==> config.mk <==
export PLATFORM = asap7
export DESIGN_NAME = uart_rx_ctrl
export DESIGN_NICKNAME = d
export VERILOG_FILES = /design/src/rtl/uart_rx_ctrl.sv
export SDC_FILE = /design/constraint.sdc
export NUM_CORES = 1
export LEC_CHECK = 0
export ABC_AREA = 0
export BUFFER_PORTS_ARGS = -buffer_cell BUFx2_ASAP7_75t_R
export CAP_MARGIN = 25
export CORE_MARGIN = 1
export CORE_UTILIZATION = 38
export CORNER = TC
export CTS_CLUSTER_DIAMETER = 8
export DETAILED_ROUTE_END_ITERATION = 10
export PLACE_DENSITY = 0.65
export REMOVE_ABC_BUFFERS = 1
export SETUP_SLACK_MARGIN = 50.0
export SLEW_MARGIN = 10
export SYNTH_ARGS = -nofsm -noshare
export SYNTH_HDL_FRONTEND = slang
export SYNTH_SLANG_ARGS = --single-unit
==> constraint.sdc <==
# times in ps, capacitances in fF
create_clock -name clk -period 348 [get_ports clk]
set_input_delay 17.4 -clock clk [delete_from_list [all_inputs] [get_ports clk]]
set_output_delay 17.4 -clock clk [all_outputs]
set_load 5 [all_outputs]
==> src/rtl/uart_rx_ctrl.sv <==
// rtl/uart_rx_ctrl.sv - UART receive controller: baud tick divider, frame FSM with timeout, FWFT byte FIFO
module uart_rx_ctrl #(
    parameter int DIV_W       = 16,
    parameter int DEFAULT_DIV = 54,
    parameter int DEPTH       = 4,
    parameter int TIMEOUT     = 200
) (
    input  logic                     clk,
    input  logic                     n_rst,
    input  logic [DIV_W-1:0]         div_in,
    input  logic                     div_we,
    output logic                     sample_tick,
    input  logic                     rx_ready,
    input  logic                     rx_valid,
    input  logic [7:0]               rx_data,
    output logic                     m_valid,
    output logic [7:0]               m_data,
    input  logic                     m_ready,
    output logic [$clog2(DEPTH):0]   fill,
    output logic                     overrun,
    output logic                     timeout,
    input  logic                     clr_err
);
    localparam int AW = $clog2(DEPTH);
    localparam int FW = AW + 1;

    typedef enum logic [1:0] {S_IDLE, S_ACTIVE, S_DONE, S_WAIT} state_t;

    logic [DIV_W-1:0] r_div;
    logic [DIV_W-1:0] r_cnt;
    logic             r_tick;
    logic             w_wrap;

    logic [7:0]       r_mem [DEPTH];
    logic [AW-1:0]    r_wr_ptr;
    logic [AW-1:0]    r_rd_ptr;
    logic [FW-1:0]    r_fill;
    logic             r_rx_valid_q;
    logic             w_push;
    logic             w_pop;
    logic             w_full;
    logic             w_accept;
    logic             w_drop;

    state_t           r_state;
    state_t           w_state_nx;
    logic [7:0]       r_tcnt;
    logic [7:0]       w_tcnt_nx;
    logic [7:0]       w_tcnt_inc;
    logic             w_to_set;

    logic             r_overrun;
    logic             r_timeout;

    // Divisors 0 and 1 both mean "tick every cycle"; otherwise wrap at divisor-1.
    assign w_wrap = (r_div <= DIV_W'(1)) || (r_cnt >= r_div - DIV_W'(1));

    // Baud divider; the tick is registered so a load suppresses the tick in the following cycle.
    always_ff @(posedge clk) begin
        if (!n_rst) begin
            r_div  <= DIV_W'(DEFAULT_DIV);
            r_cnt  <= '0;
            r_tick <= 1'b0;
        end else if (div_we) begin
            r_div  <= div_in;
            r_cnt  <= '0;
            r_tick <= 1'b0;
        end else if (w_wrap) begin
            r_cnt  <= '0;
            r_tick <= 1'b1;
        end else begin
            r_cnt  <= r_cnt + DIV_W'(1);
            r_tick <= 1'b0;
        end
    end

    // Push on the rising edge of rx_valid; a full FIFO still accepts if the head leaves this cycle.
    assign w_push   = rx_valid & ~r_rx_valid_q;
    assign w_pop    = (r_fill != '0) & m_ready;
    assign w_full   = (r_fill == FW'(DEPTH));
    assign w_accept = w_push & (~w_full | w_pop);
    assign w_drop   = w_push & w_full & ~w_pop;

    // FIFO storage, pointers and occupancy; memory is cleared so m_data reads 0 after reset.
    always_ff @(posedge clk) begin
        if (!n_rst) begin
            for (int i = 0; i < DEPTH; i++) r_mem[i] <= 8'h00;
            r_wr_ptr     <= '0;
            r_rd_ptr     <= '0;
            r_fill       <= '0;
            r_rx_valid_q <= 1'b0;
        end else begin
            r_rx_valid_q <= rx_valid;
            if (w_accept) begin
                r_mem[r_wr_ptr] <= rx_data;
                r_wr_ptr        <= r_wr_ptr + AW'(1);
            end
            if (w_pop) r_rd_ptr <= r_rd_ptr + AW'(1);
            r_fill <= r_fill + FW'(w_accept) - FW'(w_pop);
        end
    end

    // Frame FSM state and tick counter register.
    always_ff @(posedge clk) begin
        if (!n_rst) begin
            r_state <= S_IDLE;
            r_tcnt  <= 8'd0;
        end else begin
            r_state <= w_state_nx;
            r_tcnt  <= w_tcnt_nx;
        end
    end

    assign w_tcnt_inc = r_tcnt + 8'd1;

    // Frame progress: a capture beats both a false start and a timeout in ACTIVE.
    always_comb begin
        w_state_nx = r_state;
        w_tcnt_nx  = r_tcnt;
        w_to_set   = 1'b0;
        case (r_state)
            S_IDLE: begin
                w_tcnt_nx = 8'd0;
                if (!rx_ready) w_state_nx = S_ACTIVE;
            end
            S_ACTIVE: begin
                if (w_push) begin
                    w_state_nx = S_DONE;
                end else if (rx_ready) begin
                    w_state_nx = S_IDLE;
                    w_tcnt_nx  = 8'd0;
                end else if (r_tick) begin
                    if (w_tcnt_inc == 8'(TIMEOUT)) begin
                        w_to_set   = 1'b1;
                        w_state_nx = S_WAIT;
                    end else begin
                        w_tcnt_nx = w_tcnt_inc;
                    end
                end
            end
            S_DONE: begin
                if (!rx_valid && rx_ready) begin
                    w_state_nx = S_IDLE;
                    w_tcnt_nx  = 8'd0;
                end else if (!rx_valid && !rx_ready) begin
                    w_state_nx = S_ACTIVE;
                    w_tcnt_nx  = 8'd0;
                end
            end
            S_WAIT: begin
                w_tcnt_nx = 8'd0;
                if (rx_ready) w_state_nx = S_IDLE;
            end
            default: begin
                w_state_nx = S_IDLE;
                w_tcnt_nx  = 8'd0;
            end
        endcase
    end

    // Sticky error flags; a set event in the same cycle as clr_err wins.
    always_ff @(posedge clk) begin
        if (!n_rst) begin
            r_overrun <= 1'b0;
            r_timeout <= 1'b0;
        end else begin
            if (w_drop)       r_overrun <= 1'b1;
            else if (clr_err) r_overrun <= 1'b0;
            if (w_to_set)     r_timeout <= 1'b1;
            else if (clr_err) r_timeout <= 1'b0;
        end
    end

    assign sample_tick = r_tick;
    assign m_valid     = (r_fill != '0);
    assign m_data      = r_mem[r_rd_ptr];
    assign fill        = r_fill;
    assign overrun     = r_overrun;
    assign timeout     = r_timeout;

endmodule
==> results.sh <==
export IMPL_whs_ps=5.54
export IMPL_die_w_um=15.6
export IMPL_cts_buffer_depth=2
export IMPL_synth_cells=552
export IMPL_yosysTopAreaCell="DFFHQNx1"
export IMPL_grt_pass1_vias=5288
export IMPL_dr_wl_m3_um=733
export IMPL_cts_buffers=9
export IMPL_rsz0062_at_grt="true"
export IMPL_grt_overflow_total=0
export IMPL_drive_above_1_share_pct=46.9
export IMPL_drtPass1Iterations=3
export IMPL_worstPathCellList="AND4x1, BUFx3, AND4x1, XNOR2x2, AND2x4, OR4x2, OA211x2, AOI211x1"
export IMPL_cpMostUsedCell="AND4x1"
export IMPL_htree_levels=3
export IMPL_fin_crit_sh_pct=101
export IMPL_end_kind="register"
export IMPL_setup_slack_ps=-5.04
export IMPL_design_core_area_um2=183
export IMPL_ios=46
export IMPL_multi_input_area_um2=40.3
export IMPL_num_rows=50
export IMPL_startpoint_type="register"
export IMPL_hold_path_class="in -> reg"
export IMPL_leakage_nw=82.7
export IMPL_synth_seq_cells=87
export IMPL_drtIter0Drc=106
export IMPL_grt_start_max_net_pins=33
export IMPL_avgSynthCellArea_um2=0.128
export IMPL_start_util_pct=38.5
export IMPL_cp_data_required_time_ps=400
export IMPL_detail_route_antenna_nets=0
export IMPL_drt_wirelength_per_cell_um=1.85
export IMPL_wl_mm=1.51
export IMPL_period_needed_ps=353
export IMPL_max_slew_margin_pct=69.6
export IMPL_netlist_area_leader_share_pct=36.0
export IMPL_place_ws_ps=-18.3
export IMPL_timing_max_cap_violations=0
export IMPL_worst_slew_pin_slew_ps=97.4
export IMPL_yosys_top_cells_area="DFFHQNx1, AO21x1, XNOR2x2, AND3x1, NAND2x1"
export IMPL_finalClockSkew_ps=5.35
export IMPL_max_freq_ghz=2.83
export IMPL_m4_wirelength_um=141
export IMPL_ys_types=41
export IMPL_final_area_um2=87.1
export IMPL_cp_arrival_ps=405
export IMPL_outcome="finished with violations"
export IMPL_yosysWarningCount=1
export IMPL_cpPeakStageDelay_ps=67
export IMPL_dieArea_um2=244
export IMPL_cpMaxStageDelayCell="DFFHQNx1"
export IMPL_critPathMaxFanout=6
export IMPL_numPortBuffers=45
export IMPL_drc=0
export IMPL_crit_family="simple AND/OR/NAND/NOR gates"
export IMPL_dp_hpwl_mm=1.03
export IMPL_hold_viol_final=0
export IMPL_fillers=857
export IMPL_path_buf_inv=1
export IMPL_critPathKind="reg -> reg"
export IMPL_via_count=5670
export IMPL_dp_cells=712
export IMPL_antenna_cells=0
export IMPL_fp_dieH_um=15.6
export IMPL_syn_area_um2=70.4
export IMPL_worstSkewPairLatency_ps=67
export IMPL_finalSetupViolations=14
export IMPL_regArea_um2=25.4
export IMPL_cts_sinks=87
export IMPL_violations="negative setup slack"
export IMPL_peakVddDrop_uv=3190
export IMPL_dpl_cell_area_um2=77.8
export IMPL_final_nets=739
export IMPL_topRoutingLayerUsed="M5"
export IMPL_viasPerCell=6.98
export IMPL_syn_to_final_growth_pct=23.6
export IMPL_cts_tree="built"
export IMPL_grt_pass1_wl_mm=2.46
export IMPL_cellPowerDensity_nw_per_um2=8890
export IMPL_yosysSeqAreaShare_pct=36.0
export IMPL_grt_total_usage_pct=7.63
export IMPL_cts_root_buf="BUFx4"
export IMPL_cts_clk_slew_worst_paths_ps=28
export IMPL_stdcell_count=812
export IMPL_drt_m2_wl_um=600
export IMPL_slew_viol_final=0
export IMPL_place_gp_congestion=0.551
## metal layers
| metal | GRT usage [%] | vias to the layer above |
|---|---|---|
| M5 | 1.42 | 0 |
| M2 | 17.7 | 3053 |
| M3 | 15.3 | 347 |
| M7 | 0 | - |
| M6 | 0 | 0 |
| M4 | 2.58 | 39 |
| M1 | - | 2231 |
## cell families (layout without fill, tap and decap cells)
logic type | Yosys count | in the layout | share of synthesized area (%)
simple gates | 193 | 193 | 26.2
compound gates | 135 | 138 | 20.6
buf+inv | 98 | 255 | 8.24
flops | 87 | 87 | 36.0
xor+xnor | 37 | 37 | 8.45
fa+ha+maj | 2 | 2 | 0.476
## area by class of cell
class / count / area share, %
Multi-Input combinational cell: 370 / 46.3
Sequential cell: 87 / 29.1
Timing Repair Buffer: 170 / 15.5
Inverter: 69 / 3.50
Tap cell: 100 / 3.35
Clock buffer: 11 / 1.52
Clock inverter: 5 / 0.770
## Yosys cell counts, drive strengths merged
| cell type | number |
|---|---|
| XOR2 | 12 |
| DFFHQN | 87 |
| AO221 | 2 |
| OA211 | 28 |
| OR2 | 17 |
| AOI21 | 7 |
| AO22 | 9 |
| OA21 | 12 |
| BUF | 29 |
| AO211 | 1 |
| AND4 | 18 |
| NOR2 | 10 |
| AND2 | 25 |
| FA | 1 |
| NAND2 | 39 |
| AO32 | 4 |
| NOR3 | 1 |
| OAI21 | 9 |
| AO21 | 57 |
| AOI211 | 2 |
| OR4 | 7 |
| MAJ | 1 |
| AND5 | 14 |
| OAI22 | 1 |
| OR3 | 16 |
| AO222 | 1 |
| INV | 69 |
| OA22 | 1 |
| AND3 | 42 |
| NAND3 | 2 |
| OR5 | 2 |
| OA222 | 1 |
| XNOR2 | 25 |
## repair_timing
action                                 CTS  global route
pin swaps                               23            13
gates resized for setup                 12             3
hold buffers                            62             2
setup endpoints to repair               29            29
setup buffers                           12             5
endpoints found under the hold margin   61             2
cloned                                   3             0
## worst paths after layout
kind	cells after the start	to	slack (ps)	from
worst min-delay path	4	r_mem[1][1]	6	rx_data[1]
worst min register to register	2	r_mem[3][1]	66	r_mem[3][1]
worst max register to register	8	sample_tick	-5	r_div[2]
worst max-delay path	8	sample_tick	-5	r_div[2]
## power by group
part           switching (W)  internal (W)  leakage, nW
Clock               0.000111     0.0000787         2.22
Combinational       0.000119      0.000124         61.2
Sequential         0.0000140      0.000327         19.3
Total               0.000244      0.000530         82.7
## worst reg2reg max path, stage by stage (launching register included)
cell and delay (ps):
DFFHQNx1 67, AND4x1 41, BUFx3 26, AND4x1 34
XNOR2x2 37, AND2x4 19, OR4x2 50, OA211x2 46
AOI211x1 19
## metrics by stage
step | power [W] | util (%) | TNS, ps
after floorplan | 0.000506 | - | -888
after global placement | 0.000555 | 42.5 | -166
after detailed placement | 0.000558 | 42.5 | -242
after CTS | 0.000767 | 47.2 | -8.69
after global routing | 0.000795 | 47.6 | -180
final | 0.000774 | 47.6 | -40.1
## cell usage in the layout (no fill, tap or decap), types with 2 or more instances in the layout
cell and instances:
BUFx4f 2, AND2x2 24, INVx2 2, AO32x1 4, AO22x1 9, BUFx4 9, AND4x2 12, NOR2x1 10
AND5x2 4, BUFx10 2, OR4x1 6, OR3x1 16, XOR2x2 12, NAND3x1 2, DFFHQNx1 87, AOI21x1 7
OR2x2 17, BUFx6f 2, AO211x2 2, BUFx2 109, BUFx3 57, OA211x2 30, INVx1 67, XNOR2x2 24
AND5x1 10, AO21x1 57, OAI21x1 9, OA21x2 12, INVx3 3, NAND2x1 39, AOI211x1 2, AND4x1 6
AND3x1 41
## state kept, by name (all words and copies together), names as in the netlist, named ones only
register and flops:
r_mem 32, r_div 16, overrun 1, r_state 2, r_tcnt 8, r_rx_valid_q 1, r_rd_ptr 2, r_wr_ptr 2
fill 3, sample_tick 1, r_cnt 16, timeout 1
Power figures use the tool's default switching activity.
